`src/rtl/edisk_mapper.sv`:
```
// rtl/edisk_mapper.sv - multi-disk E-Disk page mapper: status latch, per-disk control registers, priority page resolve
module edisk_mapper #(
    parameter int          NUM_DISKS = 1,
    parameter logic [7:0]  PORT_BASE = 8'h10,
    parameter int          PAGE_W    = 3
) (
    input  logic              clk_sys,
    input  logic              reset,
    input  logic              cpu_sync,
    input  logic [7:0]        cpu_o,
    input  logic [15:0]       addr,
    input  logic              io_wr,
    input  logic              io_rd,
    output logic [PAGE_W-1:0] ed_page,
    output logic [7:0]        status_word,
    output logic [7:0]        data_o,
    output logic              data_oe,
    output logic              conflict
);

    logic [7:0]           r_disk [NUM_DISKS];
    logic [7:0]           r_status;
    logic                 r_old_sync;
    logic                 r_wr_d;
    logic                 r_conflict;

    logic [7:0]           w_off;
    logic                 w_sel;
    logic                 w_wr;
    logic                 w_wr_edge;
    logic                 w_mreq;
    logic                 w_stack;
    logic [NUM_DISKS-1:0] w_hit;
    logic                 w_multi;
    logic [PAGE_W-1:0]    w_page;
    logic                 w_unused;

    // Returns {hit, bank}; a stack hit overrides the window bank within one disk.
    function automatic logic [2:0] disk_map(input logic [7:0] r, input logic [15:0] a,
                                            input logic stack, input logic mreq);
        logic win, ram_hit, stk_hit;
        win     = a[15] & ((a[13] ^ a[14]) | (r[7] & a[13] & a[14]) | (r[6] & ~a[13] & ~a[14]));
        ram_hit = r[5] & win & mreq;
        stk_hit = r[4] & stack & mreq;
        return {ram_hit | stk_hit, stk_hit ? r[3:2] : r[1:0]};
    endfunction

    assign w_off     = addr[7:0] - PORT_BASE;
    assign w_sel     = w_off < 8'(NUM_DISKS);
    assign w_wr      = io_wr & w_sel;
    assign w_wr_edge = w_wr & ~r_wr_d;
    assign w_stack   = r_status[2];
    assign w_mreq    = (r_status[7] | ~r_status[1]) & ~r_status[4] & ~r_status[6];
    assign w_unused  = &{1'b0, r_status[5], r_status[3], r_status[0]};

    always_ff @(posedge clk_sys) begin
        if (reset) begin
            r_status   <= 8'h00;
            r_old_sync <= 1'b0;
            r_wr_d     <= 1'b0;
            r_conflict <= 1'b0;
            for (int i = 0; i < NUM_DISKS; i++) r_disk[i] <= 8'h00;
        end else begin
            r_old_sync <= cpu_sync;
            if (cpu_sync & ~r_old_sync) r_status <= cpu_o;
            r_wr_d <= w_wr;
            for (int i = 0; i < NUM_DISKS; i++) begin
                if (w_wr_edge && (w_off == 8'(i))) r_disk[i] <= cpu_o;
            end
            // A register write acknowledges the conflict, even if one is seen this cycle.
            if (w_wr_edge)    r_conflict <= 1'b0;
            else if (w_multi) r_conflict <= 1'b1;
        end
    end

    // Scan high to low so the lowest-indexed hitting disk is the last assignment.
    always_comb begin
        logic [2:0] m;
        w_hit  = '0;
        w_page = '0;
        m      = 3'b000;
        for (int i = NUM_DISKS - 1; i >= 0; i--) begin
            m        = disk_map(r_disk[i], addr, w_stack, w_mreq);
            w_hit[i] = m[2];
            if (m[2]) w_page = PAGE_W'(4 * i + int'(m[1:0]) + 1);
        end
    end

    assign w_multi = |(w_hit & (w_hit - 1'b1));

    always_comb begin
        data_o  = 8'hFF;
        data_oe = 1'b0;
        if (io_rd & w_sel) begin
            data_oe = 1'b1;
            for (int i = 0; i < NUM_DISKS; i++) begin
                if (w_off == 8'(i)) data_o = r_disk[i];
            end
        end
    end

    assign ed_page     = w_page;
    assign status_word = r_status;
    assign conflict    = r_conflict;

endmodule
```
`config.mk`:
```
export PLATFORM = asap7
export DESIGN_NAME = edisk_mapper
export DESIGN_NICKNAME = d
export VERILOG_FILES = /design/src/rtl/edisk_mapper.sv
export SDC_FILE = /design/constraint.sdc
export NUM_CORES = 1
export LEC_CHECK = 0
export ABC_AREA = 1
export BUFFER_PORTS_ARGS = -buffer_cell BUFx2_ASAP7_75t_R
export CORE_MARGIN = 1
export CORE_UTILIZATION = 45
export CORNER = BC
export CTS_CLUSTER_DIAMETER = 30
export CTS_CLUSTER_SIZE = 28
export DETAILED_ROUTE_END_ITERATION = 12
export PLACE_DENSITY = 0.81
export SKIP_LAST_GASP = 1
export SLEW_MARGIN = 20
export SYNTH_ARGS = -nofsm -noshare
export SYNTH_HDL_FRONTEND = slang
export SYNTH_SLANG_ARGS = --single-unit
```
`constraint.sdc`:
```
# times in ps, capacitances in fF
create_clock -name clk_sys -period 430 [get_ports clk_sys]
set_clock_uncertainty 10 [all_clocks]
set_input_delay 64.5 -clock clk_sys [delete_from_list [all_inputs] [get_ports clk_sys]]
set_output_delay 64.5 -clock clk_sys [all_outputs]
set_load 2 [all_outputs]
```
`asap7_excerpts/config.mk`:
```
# Some lines of asap7/config.mk
# The design's config.mk overrides what is set with ?=.
export DONT_USE_CELLS          = *x1p*_ASAP7* *xp*_ASAP7*
export DONT_USE_CELLS          += SDF* ICG*
export MIN_ROUTING_LAYER       ?= M2
export MIN_CLK_ROUTING_LAYER   ?= M4
export MAX_ROUTING_LAYER       ?= M7
```
`asap7_excerpts/tech.lef`:
```
# Some lines of asap7/lef/asap7_tech_1x_201209.lef
LAYER M1
  TYPE ROUTING ;
  DIRECTION VERTICAL ;
  PITCH 0.036 ;
  WIDTH 0.018 ;
END M1
LAYER M2
  TYPE ROUTING ;
  DIRECTION HORIZONTAL ;
  WIDTH 0.018 ;
  PITCH 0.045 0.036 ;
END M2
LAYER M3
  TYPE ROUTING ;
  DIRECTION VERTICAL ;
  PITCH 0.036 ;
  WIDTH 0.018 ;
END M3
LAYER M4
  TYPE ROUTING ;
  DIRECTION HORIZONTAL ;
  PITCH 0.048 ;
  WIDTH 0.024 ;
END M4
LAYER M5
  TYPE ROUTING ;
  DIRECTION VERTICAL ;
  PITCH 0.048 ;
  WIDTH 0.024 ;
END M5
LAYER M6
  TYPE ROUTING ;
  DIRECTION HORIZONTAL ;
  PITCH 0.064 ;
  WIDTH 0.032 ;
END M6
LAYER M7
  TYPE ROUTING ;
  DIRECTION VERTICAL ;
  PITCH 0.064 ;
  WIDTH 0.032 ;
  TYPE ROUTING ;
  DIRECTION VERTICAL ;
END M7
# Some lines of asap7/lef/asap7sc7p5t_28_R_1x_220121a.lef
SITE asap7sc7p5t
  CLASS CORE ;
  SIZE 0.054 BY 0.270 ;
END asap7sc7p5t
```
`asap7_excerpts/setRC.tcl`:
```
# Some lines of asap7/setRC.tcl
# kohm/um and fF/um, for estimates until the routed wires are extracted.
set_layer_rc -layer M2 -resistance 4.62311E-02 -capacitance 1.84542E-01
set_layer_rc -layer M3 -resistance 3.63251E-02 -capacitance 1.53955E-01
set_layer_rc -layer M4 -resistance 2.03083E-02 -capacitance 1.89434E-01
set_layer_rc -layer M5 -resistance 1.93005E-02 -capacitance 1.71593E-01
set_layer_rc -layer M6 -resistance 1.18619E-02 -capacitance 1.76146E-01
set_layer_rc -layer M7 -resistance 1.25311E-02 -capacitance 1.47030E-01
set_wire_rc -signal -resistance 3.23151E-02 -capacitance 1.73323E-01
set_wire_rc -clock -resistance 5.13971E-02 -capacitance 1.44549E-01
```
`asap7_excerpts/cells.lib`:
```
/* Parts of the Liberty data used for synthesis and timing (excerpt, values as in the source). It
   holds, for a selection of cell families, the type with the most total area after synthesis of the
   first run. Some cells of the worst setup path after layout of the first run are included. Some of
   that path's arcs have their delay table, in full. Further tables are examples, with their first
   few index points only. All files have the units and conditions of the first. Everything else is
   left out. */
/* asap7/lib/NLDM/asap7sc7p5t_INVBUF_RVT_FF_nldm_220122.lib.gz */
library (asap7sc7p5t_INVBUF_RVT_FF_nldm_211120) {
  delay_model : table_lookup;
  capacitive_load_unit (1,ff);
  leakage_power_unit : "1pW";
  time_unit : "1ps";
  voltage_unit : "1V";
  input_threshold_pct_fall : 50;
  input_threshold_pct_rise : 50;
  nom_temperature : 0;
  nom_voltage : 0.77;
  output_threshold_pct_fall : 50;
  output_threshold_pct_rise : 50;
  slew_lower_threshold_pct_fall : 10;
  slew_lower_threshold_pct_rise : 10;
  slew_upper_threshold_pct_fall : 90;
  slew_upper_threshold_pct_rise : 90;
  operating_conditions (PVT_0P77V_0C) {
    process : 1;
    temperature : 0;
    voltage : 0.77;
  }
  lu_table_template (delay_template_7x7_x1) {
    variable_1 : input_net_transition;
    variable_2 : total_output_net_capacitance;
  }
  cell (BUFx2_ASAP7_75t_R) {
    area : 0.0729;
    pin (Y) {
      direction : output;
      function : "A";
      timing () {
        related_pin : "A";
        timing_sense : positive_unate;
        timing_type : combinational;
        cell_fall (delay_template_7x7_x1) {
          index_1 ("5, 10, 20, 40, 80, 160, 320");
          index_2 ("1.44, 2.88, 5.76, 11.52, 23.04, 46.08, 92.16");
          values ( \
            "13.3951, 15.6055, 19.421, 26.363, 39.8217, 66.6058, 120.096", \
            "15.033, 17.2451, 21.0313, 27.9712, 41.4448, 68.2199, 121.71", \
            "18.1586, 20.3794, 24.1683, 31.066, 44.5322, 71.325, 124.821", \
            "22.9131, 25.2633, 29.1814, 36.1697, 49.6531, 76.4239, 129.922", \
            "29.5341, 32.0679, 36.0939, 43.2757, 56.7233, 83.4518, 136.725", \
            "38.7051, 41.5085, 45.8997, 53.2235, 66.7106, 93.3994, 146.873", \
            "51.8613, 55.0698, 59.9474, 67.7138, 81.4166, 108.192, 161.789" \
          );
        }
      }
    }
    pin (A) {
      direction : input;
      capacitance : 0.577042;
      rise_capacitance : 0.577042;
      fall_capacitance : 0.576706;
    }
  }
  cell (INVx1_ASAP7_75t_R) {
    area : 0.04374;
    leakage_power () {
      value : 32.6162;
    }
    pin (Y) {
      direction : output;
      function : "!A";
      timing () {
        related_pin : "A";
        timing_sense : negative_unate;
        timing_type : combinational;
        cell_rise (delay_template_7x7_x1) {
          index_1 ("5, 10, 20, 40, 80, 160, 320");
          index_2 ("0.72, 1.44, 2.88, 5.76, 11.52, 23.04, 46.08");
          values ( \
            "5.14806, 7.10554, 10.9386, 18.4988, 33.611, 63.8098, 124.057", \
            "6.61307, 8.77241, 12.5882, 20.1878, 35.2695, 65.3812, 125.717", \
            "8.68634, 11.5546, 16.0743, 23.6779, 38.7117, 68.7532, 129.057", \
            "11.5826, 15.3862, 21.4407, 30.6086, 45.8807, 76.0423, 136.01", \
            "15.5679, 20.7902, 28.861, 41.2033, 59.6935, 89.9615, 149.886", \
            "21.3729, 28.3053, 39.0587, 55.8996, 80.5968, 117.616, 178.899", \
            "30.1036, 39.2435, 53.6985, 75.924, 109.691, 159.007, 233.942" \
          );
        }
      }
    }
    pin (A) {
      direction : input;
      capacitance : 0.683716;
      rise_capacitance : 0.683678;
      fall_capacitance : 0.683716;
    }
  }
}
/* asap7/lib/NLDM/asap7sc7p5t_OA_RVT_FF_nldm_211120.lib.gz */
library (asap7sc7p5t_OA_RVT_FF_nldm_211120) {
  cell (OAI21x1_ASAP7_75t_R) {
    area : 0.11664;
    leakage_power () {
      value : 91.5746;
    }
    pin (Y) {
      direction : output;
      function : "(!A1 * !A2) + (!B)";
    }
    pin (A1) {
      direction : input;
      capacitance : 1.23921;
      rise_capacitance : 1.23921;
      fall_capacitance : 1.22492;
    }
    pin (A2) {
      direction : input;
      capacitance : 1.07892;
      rise_capacitance : 1.07761;
      fall_capacitance : 1.07892;
    }
    pin (B) {
      direction : input;
      capacitance : 1.37889;
      rise_capacitance : 1.37827;
      fall_capacitance : 1.37889;
    }
  }
}
/* asap7/lib/NLDM/asap7sc7p5t_SIMPLE_RVT_FF_nldm_211120.lib.gz */
library (asap7sc7p5t_SIMPLE_RVT_FF_nldm_250407) {
  cell (NAND2x1_ASAP7_75t_R) {
    area : 0.08748;
    cell_leakage_power : 73.0228;
    leakage_power () {
      value : 73.0228;
    }
    pin (Y) {
      direction : output;
      function : "(!A) + (!B)";
    }
    pin (A) {
      direction : input;
      capacitance : 1.07898;
      rise_capacitance : 1.07898;
      fall_capacitance : 1.04531;
    }
    pin (B) {
      direction : input;
      capacitance : 1.08055;
      rise_capacitance : 1.07894;
      fall_capacitance : 1.08055;
    }
  }
  cell (NOR2x2_ASAP7_75t_R) {
    area : 0.1458;
    cell_leakage_power : 91.7483;
    leakage_power () {
      value : 91.7483;
    }
    pin (Y) {
      direction : output;
      function : "(!A * !B)";
    }
    pin (A) {
      direction : input;
      capacitance : 2.10831;
      rise_capacitance : 2.03878;
      fall_capacitance : 2.10831;
    }
    pin (B) {
      direction : input;
      capacitance : 2.22658;
      rise_capacitance : 2.22658;
      fall_capacitance : 2.22236;
    }
  }
}
/* asap7/lib/NLDM/asap7sc7p5t_SEQ_RVT_FF_nldm_220123.lib */
library (asap7sc7p5t_SEQ_RVT_FF_nldm_220123) {
  power_lut_template (passive_power_template_7x1) {
    variable_1 : input_transition_time;
  }
  cell (DFFHQNx1_ASAP7_75t_R) {
    area : 0.2916;
    leakage_power () {
      value : 150.698;
    }
    pin (QN) {
      direction : output;
      function : "IQN";
    }
    pin (CLK) {
      direction : input;
      capacitance : 0.52201;
      rise_capacitance : 0.517449;
      fall_capacitance : 0.52201;
      internal_power () {
        when : "(!D * !QN)";
        fall_power (passive_power_template_7x1) {
          index_1 ("5, 10");
          values ( \
            "0.729938, 0.724046" \
          );
        }
      }
    }
    pin (D) {
      direction : input;
      capacitance : 0.62135;
      rise_capacitance : 0.62135;
      fall_capacitance : 0.619256;
    }
    ff (IQN,IQNN) {
      clocked_on : "CLK";
      next_state : "!D";
    }
  }
}
```
Cells and area after synthesis of the first run, for the excerpt's cell types
Instances and area: DFFHQNx1 (number 18, total area 5.249 um^2); NAND2x1 (number 24, total area 2.100 um^2); OAI21x1 (number 12, total area 1.400 um^2); INVx1 (number 17, total area 0.744 um^2); NOR2x2 (number 4, total area 0.583 um^2); BUFx2 (number 4, total area 0.292 um^2); types not in the excerpt (12) (number 43, total area 5.118 um^2); total (number 122, total area 15.484 um^2).

Worst setup path after layout of the first run, arc by arc
With extracted wires. A load is pins plus wire; the timer also models wire resistance, so a delay can differ from the table's value at that load.

Path kind: register to output. Launch clock arrival: 33.3 ps.

Arcs: DFFHQNx1 (timing arc CLK to QN, transitions rise to rise, wire delay to the input 0.0 ps, input slew 23.4 ps, fanout 3, output load 3.41 fF, arc delay 48.8 ps); NOR2x1 (timing arc A to Y, transitions rise to fall, wire delay to the input 0.2 ps, input slew 29.5 ps, fanout 3, output load 3.59 fF, arc delay 21.0 ps); INVx1 (timing arc A to Y, transitions fall to rise, wire delay to the input 0.2 ps, input slew 26.4 ps, fanout 3, output load 3.78 fF, arc delay 20.2 ps); OAI21x1 (timing arc A1 to Y, transitions rise to fall, wire delay to the input 0.2 ps, input slew 28.4 ps, fanout 2, output load 1.94 fF, arc delay 11.5 ps); NAND2x1 (timing arc A to Y, transitions fall to rise, wire delay to the input 0.2 ps, input slew 15.7 ps, fanout 3, output load 2.56 fF, arc delay 16.3 ps); AND2x2 (timing arc B to Y, transitions rise to rise, wire delay to the input 0.3 ps, input slew 21.6 ps, fanout 1, output load 1.21 fF, arc delay 18.5 ps); NOR2x1 (timing arc A to Y, transitions rise to fall, wire delay to the input 0.1 ps, input slew 8.0 ps, fanout 1, output load 0.60 fF, arc delay 7.6 ps); BUFx2 (timing arc A to Y, transitions fall to fall, wire delay to the input 0.0 ps, input slew 7.7 ps, fanout 1, output load 2.16 fF, arc delay 15.3 ps).

Data arrival time: 194.0 ps. Data required time: 355.5 ps. Setup slack: 161.5 ps.

==> impl_metrics.csv, run 1 <==
group,metric,value,unit
floorplanning,die-width,7.87,um
placement,gp_congestion,0.483,
power,total_power,0.000129,W
clock_tree,post-cts-setup-buffers,0,
power,power_density,6510,mW/mm^2
setup_path,r2r_cells,4,
setup_path,cp_data_required_time,356,ps
global_route,grt_pass1_vias,1182,
worst_hold_path,min-delay-start,"r_disk[0][1]$_SDFFCE_PN0P_",
clock_tree,cts_inserted_buffers,3,
yosys,yosysWarnings,1,
setup_path,critPathCaptureType,"output port",
sta,setup-violations-final,0,
setup_path,crit_arrival,194,ps
clock_tree,cts.sinks,18,
route,wire_per_inst,1.32,um
yosys,synth.top_cell.area_share,33.9,%
sta,tns,0,ps
finish,final_common_cell,"BUFx2",
yosys,seq_area_frac_synth,33.9,%
floorplanning,die_h,7.87,um
route,routed.top_layer,"M5",
finish,finalNetCount,194,
finish,drive_gt1_share,43.3,%
power,ir_drop,2.47,mV
clock_tree,h-tree-depth,1,
finish,diodes,0,
setup_path,critPathKind,"reg -> out",
route,num_vias,1082,
power,leakage,12.2,nW
sta,max_freq,3730,MHz
yosys,synth.avg_cell_area,0.127,sq um
yosys,postSynth.asyncResetShare,0,%
setup_path,critPathSlowestCell,"DFFHQNx1",
setup_path,cp_common_cell,"NOR2x1",
setup_path,crit_path_max_fanout,3,
route,drtIter0Drc,38,
clock_tree,clock_latency,33,ps
floorplanning,die-area,61.9,sq um
setup_path,r2r-end,"r_disk[0][1]$_SDFFCE_PN0P_",
job,max_cap_viol_count,0,
yosys,yosys_register_bits,18,
clock_tree,hold_buffers,0,
finish,fill_cells,174,
sta,period_share,62.4,%
sta,layout_min_cycle_time,268,ps
placement,hpwl,243,um
route,route.m3.wl,131,um
global_route,grt.total_usage,5.88,%
floorplanning,core_area,33.1,sq um
setup_path,critPathMaxStageDelay,49,ps
floorplanning,ioPinCount,50,
clock_tree,clockRootBuffer,"BUFx2",
floorplanning,rows,21,
route,detail_route.first_pass.iterations,2,
placement,portBuffers,43,
route,wl_m2,94,um
finish,final_cell_mix,"BUFx2 (46), NAND2x1 (24), DFFHQNx1 (18)",
clock_tree,cts_resized,0,
setup_path,critical_path.cell_chain,"NOR2x1, INVx1, OAI21x1, NAND2x1, AND2x2, NOR2x1, BUFx2",
yosys,netlist_area,15.5,sq um
yosys,synth_cell_types,18,
sta,hold_viol_final,0,
global_route,grt_max_degree,17,
global_route,overflow,0,
setup_path,reg2reg_slack,292,ps
finish,area_growth,27.9,%
sta,tightest_slew,96.0,ps
yosys,synth_top_flop_cell,"DFFHQNx1",
route,ant_nets,0,
yosys,yosys.area.top_type,"DFFHQNx1",
worst_hold_path,hold_end,"r_disk[0][1]$_SDFFCE_PN0P_",
route,routed_via_density,5.25,
route,routed_wl,272,um
setup_path,start_kind,"register",
yosys,ys_top_cells_by_area,"DFFHQNx1 (34%), NAND2x1 (14%), NAND3x1 (10%)",
yosys,synthCells,122,
route,routed-wl-m4,24,um
run_status,status,"complete, no violations",
global_route,grt_pass1_wl,462,um
route,drc,0,
sta,rsz0062_at_grt,"no",
clock_tree,clockBufferDepth,2,
yosys,syn-num-nets,151,
worst_hold_path,hold_class,"reg -> reg",
sta,max_slew_margin,70.0,%
worst_hold_path,hold_depth,1,
sta,slew_viol_final,0,
clock_tree,clk_pin_slew,23,ps
clock_tree,cts_tree,"built",
setup_path,worstReg2RegStart,"r_wr_d$_SDFF_PP0_",
floorplanning,start_util,46.8,%
==> worst max path at each step <==
stage                                startpoint         end  slack, ps  depth (start not counted)
finish              status_word[2]$_SDFFE_PP0P_  ed_page[1]        162                          7
global route        status_word[4]$_SDFFE_PP0P_  ed_page[1]        154                          8
CTS                  r_disk[0][4]$_SDFFCE_PN0P_  ed_page[1]        161                          7
detailed placement                      addr[4]   data_o[6]        181                          6
global placement                        addr[4]   data_o[4]        182                          6
floorplan                               addr[4]   data_o[0]        210                          5
==> area by class of cell <==
| type | count | area, sq um | area share (%) |
|---|---|---|---|
| multi-input cells | 78 | 8.89 | 44.9 |
| clock buffers | 4 | 0.335 | 1.69 |
| repair buffers | 43 | 3.13 | 15.8 |
| well taps | 42 | 1.22 | 6.19 |
| tie cells | 1 | 0.0437 | 0.221 |
| flip-flops and latches | 18 | 5.25 | 26.5 |
| inverters | 20 | 0.919 | 4.64 |
==> power by group <==
group	switching (W)	total, W	internal [W]
clock network	0.0000201	0.0000351	0.0000151
registers	0.00000242	0.0000677	0.0000653
logic	0.0000146	0.0000260	0.0000114
total	0.0000371	0.000129	0.0000918
==> critical path: cells and delay by family, from the launching register on <==
kind | cells | cell delay, ps
buffers and inverters | 2 | 36
and+or+nand+nor | 4 | 63
DFF | 1 | 49
AOI/OAI and AO/OA | 1 | 12
==> stage by stage <==
stage,std cells,worst slack [ps],hold WS (ps),area [sq um],utilization [%]
global route,206,154,30.6,19.8,59.9
floorplan,122,210,27.5,15.5,-
finish,206,162,29.6,19.8,59.9
global placement,202,182,28.5,19.5,58.9
detailed placement,202,181,29.5,19.5,58.9
CTS,206,161,29.9,19.8,59.9
==> registers in the layout, summed over array words and instances, names as in the netlist <==
register,flops
r_disk,8
r_old_sync,1
r_wr_d,1
status_word,8
==> cells in the mapped netlist, types with 2 or more instances <==
cell / number
OA211x2: 8
AND2x2: 4
INVx1: 17
NAND2x2: 4
NOR2x2: 4
AOI21x1: 2
OAI21x1: 12
AND3x1: 2
INVx2: 3
NOR2x1: 6
BUFx2: 4
DFFHQNx1: 18
NAND3x1: 10
NAND2x1: 24
==> kinds of logic (layout without fill, tap and decap cells) <==
logic type	Yosys count	count (layout)	share of synthesized area [%]
AND/OR/NAND/NOR	56	56	40.9
buffers and inverters	25	67	8.38
flip-flops	18	18	33.9
AO/OA/AOI/OAI	22	22	16.6
other	1	1	0.282
==> routing by layer <==
layer,vias up,GRT usage [%]
M7,-,0
M6,0,0
M5,0,2.88
M4,27,2.78
M3,60,12.3
M2,528,10.9
M1,467,-
Power figures use the tool's default switching activity.
==> inputs of run 2 (changes only) <==
--- a/config.mk
+++ b/config.mk
@@ -5,15 +5,15 @@
 export SDC_FILE = /design/constraint.sdc
 export NUM_CORES = 1
 export LEC_CHECK = 0
-export ABC_AREA = 1
+export ABC_AREA = 0
 export BUFFER_PORTS_ARGS = -buffer_cell BUFx2_ASAP7_75t_R
 export CORE_MARGIN = 1
-export CORE_UTILIZATION = 45
+export CORE_UTILIZATION = 42
 export CORNER = BC
 export CTS_CLUSTER_DIAMETER = 30
 export CTS_CLUSTER_SIZE = 28
 export DETAILED_ROUTE_END_ITERATION = 12
-export PLACE_DENSITY = 0.81
+export PLACE_DENSITY = 0.82
 export SKIP_LAST_GASP = 1
 export SLEW_MARGIN = 20
 export SYNTH_ARGS = -nofsm -noshare
==> constraint.sdc (replaced) <==
# times in ps, capacitances in fF
create_clock -name clk_sys -period 225 [get_ports clk_sys]
set_clock_uncertainty 10 [all_clocks]
set_input_delay 33.75 -clock clk_sys [delete_from_list [all_inputs] [get_ports clk_sys]]
set_output_delay 33.75 -clock clk_sys [all_outputs]
set_load 2 [all_outputs]
==> impl_metrics.csv, run 2 <==
group,metric,value,unit
floorplanning,die-area,58.9,sq um
clock_tree,clock_latency,33,ps
sta,max_slew_margin,69.3,%
finish,fill_cells,179,
global_route,overflow,0,
clock_tree,cts_inserted_buffers,3,
yosys,netlist_area,13.5,sq um
clock_tree,h-tree-depth,1,
setup_path,r2r-end,"status_word[7]$_SDFFE_PP0P_",
power,p_switching,0.0000622,W
global_route,grt_pass1_vias,1052,
clock_tree,cts_tree,"built",
finish,diodes,0,
floorplanning,rows,20,
finish,multi_input_area,6.84,sq um
sta,hold_viol_final,0,
global_route,grt.total_usage,5.64,%
clock_tree,clockRootBuffer,"BUFx2",
sta,rsz0062_at_grt,"yes",
finish,drive_gt1_share,56.1,%
yosys,syn-num-nets,137,
placement,hpwl,224,um
floorplanning,start_util,44.6,%
placement,gp_congestion,0.482,
global_route,grt_pass1_wl,436,um
floorplanning,die_h,7.67,um
global_route,grt_max_degree,19,
finish,seqCellArea,5.25,sq um
sta,layout_min_cycle_time,221,ps
setup_path,cp_data_required_time,181,ps
route,detail_route.first_pass.iterations,2,
floorplanning,ioPinCount,50,
yosys,seq_area_frac_synth,38.8,%
yosys,synth.top_cell.area_share,38.8,%
power,internal_power,0.000176,W
worst_hold_path,hold_end,"r_old_sync$_SDFF_PP0_",
power,p_comb_share,17.7,%
clock_tree,clockBufferDepth,2,
yosys,synth.avg_cell_area,0.125,sq um
route,ant_nets,0,
finish,area_growth,34.4,%
finish,final_common_cell,"BUFx2",
sta,slew_viol_final,0,
route,routed_wl,283,um
clock_tree,clk_pin_slew,23,ps
setup_path,crit_arrival,177,ps
setup_path,crit_path_max_fanout,3,
power,power_density,13100,mW/mm^2
sta,setup-violations-final,0,
yosys,yosysMostFrequentCell,"INVx1",
yosys,synth_top_flop_cell,"DFFHQNx1",
sta,whs,2.45,ps
power,seqPwrFrac,54.0,%
yosys,yosysWarnings,1,
route,routed_via_density,5.77,
clock_tree,cts.sinks,18,
route,drtIter0Drc,42,
finish,final_cell_mix,"BUFx2 (45), INVx1 (19), DFFHQNx1 (18)",
power,ir_drop,4.65,mV
yosys,synth_cell_types,25,
route,drc,0,
yosys,synthTopCellsByCount,"INVx1 (20), DFFHQNx1 (18), OA211x2 (17)",
setup_path,critPathCaptureType,"output port",
job,max_cap_viol_count,0,
setup_path,reg2reg_slack,85,ps
sta,max_freq,4530,MHz
route,wire_per_inst,1.45,um
yosys,yosys_register_bits,18,
worst_hold_path,hold_depth,2,
yosys,yosys.area.top_type,"DFFHQNx1",
worst_hold_path,min-delay-start,"cpu_sync",
power,p_sw_share,26.1,%
power,pwr-share-clk,28.3,%
floorplanning,core_area,30.3,sq um
sta,tightest_slew,98.3,ps
run_status,status,"complete, no violations",
power,leakage,11.6,nW
setup_path,r2r_cells,2,
yosys,synthCells,108,
yosys,ys_top_cells_by_area,"DFFHQNx1 (39%), OA211x2 (15%), INVx1 (6.5%)",
worst_hold_path,hold_class,"in -> reg",
setup_path,start_kind,"register",
floorplanning,die-width,7.67,um
setup_path,critPathKind,"reg -> out",
finish,finalNetCount,185,
setup_path,worstReg2RegStart,"r_old_sync$_SDFF_PP0_",
route,num_vias,1126,
yosys,postSynth.asyncResetShare,0,%
sta,tns,0,ps
placement,portBuffers,43,
sta,period_share,98.2,%
-- run 2: final cells by class --
type,instances,share of cell area [%]
sequential,18,28.9
multi-input combinational,63,37.6
timing repair buffer,48,19.7
tap,40,6.42
tie,1,0.241
inverter,21,5.22
clock buffer,4,1.85
-- run 2: what timing repair did --
action	4_1_cts	5_1_grt
pin swaps	0	4
gates resized for setup	0	4
hold buffers	0	1
setup buffers	2	0
endpoints found under the setup margin	3	3
hold endpoints to repair	0	1
-- run 2: logic make-up after synthesis --
| group | synth area share, % |
|---|---|
| AND/OR/NAND/NOR | 22.9 |
| AO/OA/AOI/OAI | 24.1 |
| buffers and inverters | 11.5 |
| flip-flops | 38.8 |
| XOR/XNOR | 2.37 |
| other | 0.324 |
-- run 2: how the worst max path moves through the flow --
stage / startpoint / endpoint / slack, ps / depth (start not counted)
final: status_word[4]$_SDFFE_PP0P_ / ed_page[1] / 4 / 5
after global placement: addr[3] / r_disk[0][2]$_SDFFCE_PN0P_ / 9 / 6
after detailed placement: addr[3] / r_disk[0][2]$_SDFFCE_PN0P_ / 8 / 6
after floorplan: addr[3] / data_o[0] / 31 / 5
after CTS: status_word[2]$_SDFFE_PP0P_ / ed_page[2] / 1 / 5
after global routing: status_word[2]$_SDFFE_PP0P_ / ed_page[2] / -0.6 / 5
-- run 2: metrics by stage --
stage,setup slack [ps],power [W],area (sq um),std cells,utilization [%]
global route,-0.632,0.000243,18.2,195,59.9
CTS,1.18,0.000237,17.9,194,58.9
global placement,9.25,0.000173,17.4,188,57.3
floorplan,31.4,0.000156,13.5,108,-
finish,4.03,0.000238,18.2,195,59.9
detailed placement,7.64,0.000173,17.4,188,57.3
-- run 2: worst max-delay path: stages, from the launching register on --
cell      delay (ps)
DFFHQNx1          42
AND2x2            18
OA21x2            19
AND5x2            31
AO32x1            20
BUFx3             14
-- run 2: power groups by stage --
stage / Combinational, W / Clock (W) / Sequential (W)
floorplan: 0.0000233 / 0 / 0.000133
global placement: 0.0000391 / 0 / 0.000133
detailed placement: 0.0000395 / 0 / 0.000134
CTS: 0.0000416 / 0.0000673 / 0.000128
global route: 0.0000443 / 0.0000698 / 0.000129
finish: 0.0000422 / 0.0000674 / 0.000128
-- run 2: metal layers --
layer	wire length [um]	global-route usage [%]
M2	108	12.7
M6	0	0
M3	123	9.59
M5	20	3.03
M7	0	0
M4	32	2.69
==> inputs of run 3 (changes only) <==
--- a/config.mk
+++ b/config.mk
@@ -6,7 +6,7 @@
 export NUM_CORES = 1
 export LEC_CHECK = 0
 export ABC_AREA = 0
-export BUFFER_PORTS_ARGS = -buffer_cell BUFx2_ASAP7_75t_R
+export BUFFER_PORTS_ARGS = -buffer_cell BUFx4_ASAP7_75t_R
 export CORE_MARGIN = 1
 export CORE_UTILIZATION = 42
 export CORNER = BC
==> impl_metrics.csv, run 3 (synthesis gave the netlist of run 2 again) <==
group,metric,value,unit
power,ir_drop,5.42,mV
setup_path,reg2reg_slack,87,ps
placement,dpl_cell_area,18.6,sq um
finish,fin_area,19.4,sq um
global_route,top_usage_layer,"M2",
sta,setup_ws,4.46,ps
finish,multi_input_area,6.84,sq um
sta,setup-violations-final,0,
placement,gp_congestion,0.483,
clock_tree,clk_pin_slew,22,ps
setup_path,crit_arrival,177,ps
global_route,use_m4,2.83,%
route,drc,0,
finish,final_common_cell,"BUFx4",
floorplanning,die_h,7.67,um
setup_path,cp_data_required_time,181,ps
global_route,overflow,0,
floorplanning,start_util,44.6,%
setup_path,crit_path_max_fanout,10,
global_route,grt_max_degree,19,
power,seqPwrFrac,54.5,%
route,ant_nets,0,
sta,period_share,98.0,%
job,max_cap_viol_count,0,
finish,diodes,0,
route,num_vias,1130,
sta,rsz0062_at_grt,"no",
clock_tree,cts_inserted_buffers,3,
placement,hpwl,236,um
finish,seqCellArea,5.25,sq um
placement,dp_slack,1.19,ps
floorplanning,rows,20,
route,drtIter0Drc,22,
setup_path,critPathKind,"in -> out",
global_route,grt_util_m3,11.8,%
placement,dp.cells,188,
finish,drive_gt1_share,55.5,%
power,leakage,13.5,nW
clock_tree,clock_latency,33,ps
global_route,grt.total_usage,6.39,%
finish,area_growth,43.5,%
run_status,status,"complete, no violations",
power,p_comb_share,22.1,%
floorplanning,ioPinCount,50,
sta,slew_viol_final,0,
clock_tree,cts_tree,"built",
power,power_density,12100,mW/mm^2
sta,tightest_slew,96.9,ps
finish,fill_cells,179,
route,detail_route.first_pass.iterations,2,
global_route,grt_pass1_wl,487,um
global_route,use_m2,12.9,%
floorplanning,core_area,30.3,sq um
finish,final_cell_mix,"BUFx4 (41), INVx1 (20), DFFHQNx1 (18)",
power,internal_power,0.000174,W
setup_path,critPathCaptureType,"output port",
power,total_power,0.000235,W
floorplanning,die-width,7.67,um
sta,tns,0,ps
worst_hold_path,hold_class,"in -> reg",
floorplanning,die-area,58.9,sq um
clock_tree,clockBufferDepth,2,
power,pwr-share-clk,23.4,%
clock_tree,h-tree-depth,1,
power,p_sw_share,25.8,%
power,p_switching,0.0000606,W
placement,portBuffers,43,
route,routed_via_density,5.79,
sta,hold_viol_final,0,
sta,layout_min_cycle_time,221,ps
route,wire_per_inst,1.52,um
clock_tree,cts.sinks,18,
clock_tree,clockRootBuffer,"BUFx2",
sta,max_slew_margin,69.7,%
finish,stdcell_count,195,
setup_path,start_kind,"input port",
finish,finalNetCount,186,
global_route,grt_pass1_vias,1127,
sta,max_freq,4530,MHz
route,routed_wl,296,um
run 3: critical path, stage by stage:
cell and delay (ps):
BUFx4 16, OR4x1 26, OR5x1 54, OR3x1 27
BUFx4 20
run 3: final timing paths:
| kind | from | end | cells past startpoint |
|---|---|---|---|
| min | io_wr | r_wr_d$_SDFF_PP0_ | 2 |
| min reg2reg | status_word[3]$_SDFFE_PP0P_ | status_word[3]$_SDFFE_PP0P_ | 2 |
| max reg2reg | r_old_sync$_SDFF_PP0_ | status_word[6]$_SDFFE_PP0P_ | 2 |
| max | addr[3] | data_o[5] | 5 |
run 3: stage by stage:
| step | util [%] | hold WS (ps) |
|---|---|---|
| floorplan | - | 23.9 |
| global placement | 61.4 | 42.9 |
| detailed placement | 61.4 | 43.1 |
| CTS | 63.9 | 4.98 |
| global route | 63.9 | 4.83 |
| finish | 63.9 | 4.72 |
run 3: timing repair:
action,CTS,global route
pin swaps,2,5
setup buffers,4,0
endpoints found under the setup margin,3,3
resized for setup,2,1
cloned,0,0
hold buffers,0,0
run 3: power groups by stage:
stage | logic, W | registers (W) | clock network [W]
2_1_floorplan | 0.0000233 | 0.000133 | 0
3_3_place_gp | 0.0000472 | 0.000133 | 0
3_5_place_dp | 0.0000477 | 0.000133 | 0
4_1_cts | 0.0000521 | 0.000128 | 0.0000557
5_1_grt | 0.0000540 | 0.000128 | 0.0000587
6_report | 0.0000520 | 0.000128 | 0.0000550
run 3: final cells by class:
cell class / count / area share, %
Tap cell: 40 / 6.02
Timing Repair Buffer: 49 / 25.5
Sequential cell: 18 / 27.1
Tie cell: 1 / 0.226
Multi-Input combinational cell: 63 / 35.3
Inverter: 21 / 4.81
Clock buffer: 3 / 1.13
run 3: routing by layer:
metal | wire [um] | vias to the layer above
M1 | - | 463
M7 | 0 | -
M5 | 26 | 0
M3 | 131 | 73
M2 | 108 | 569
M6 | 0 | 0
M4 | 31 | 25
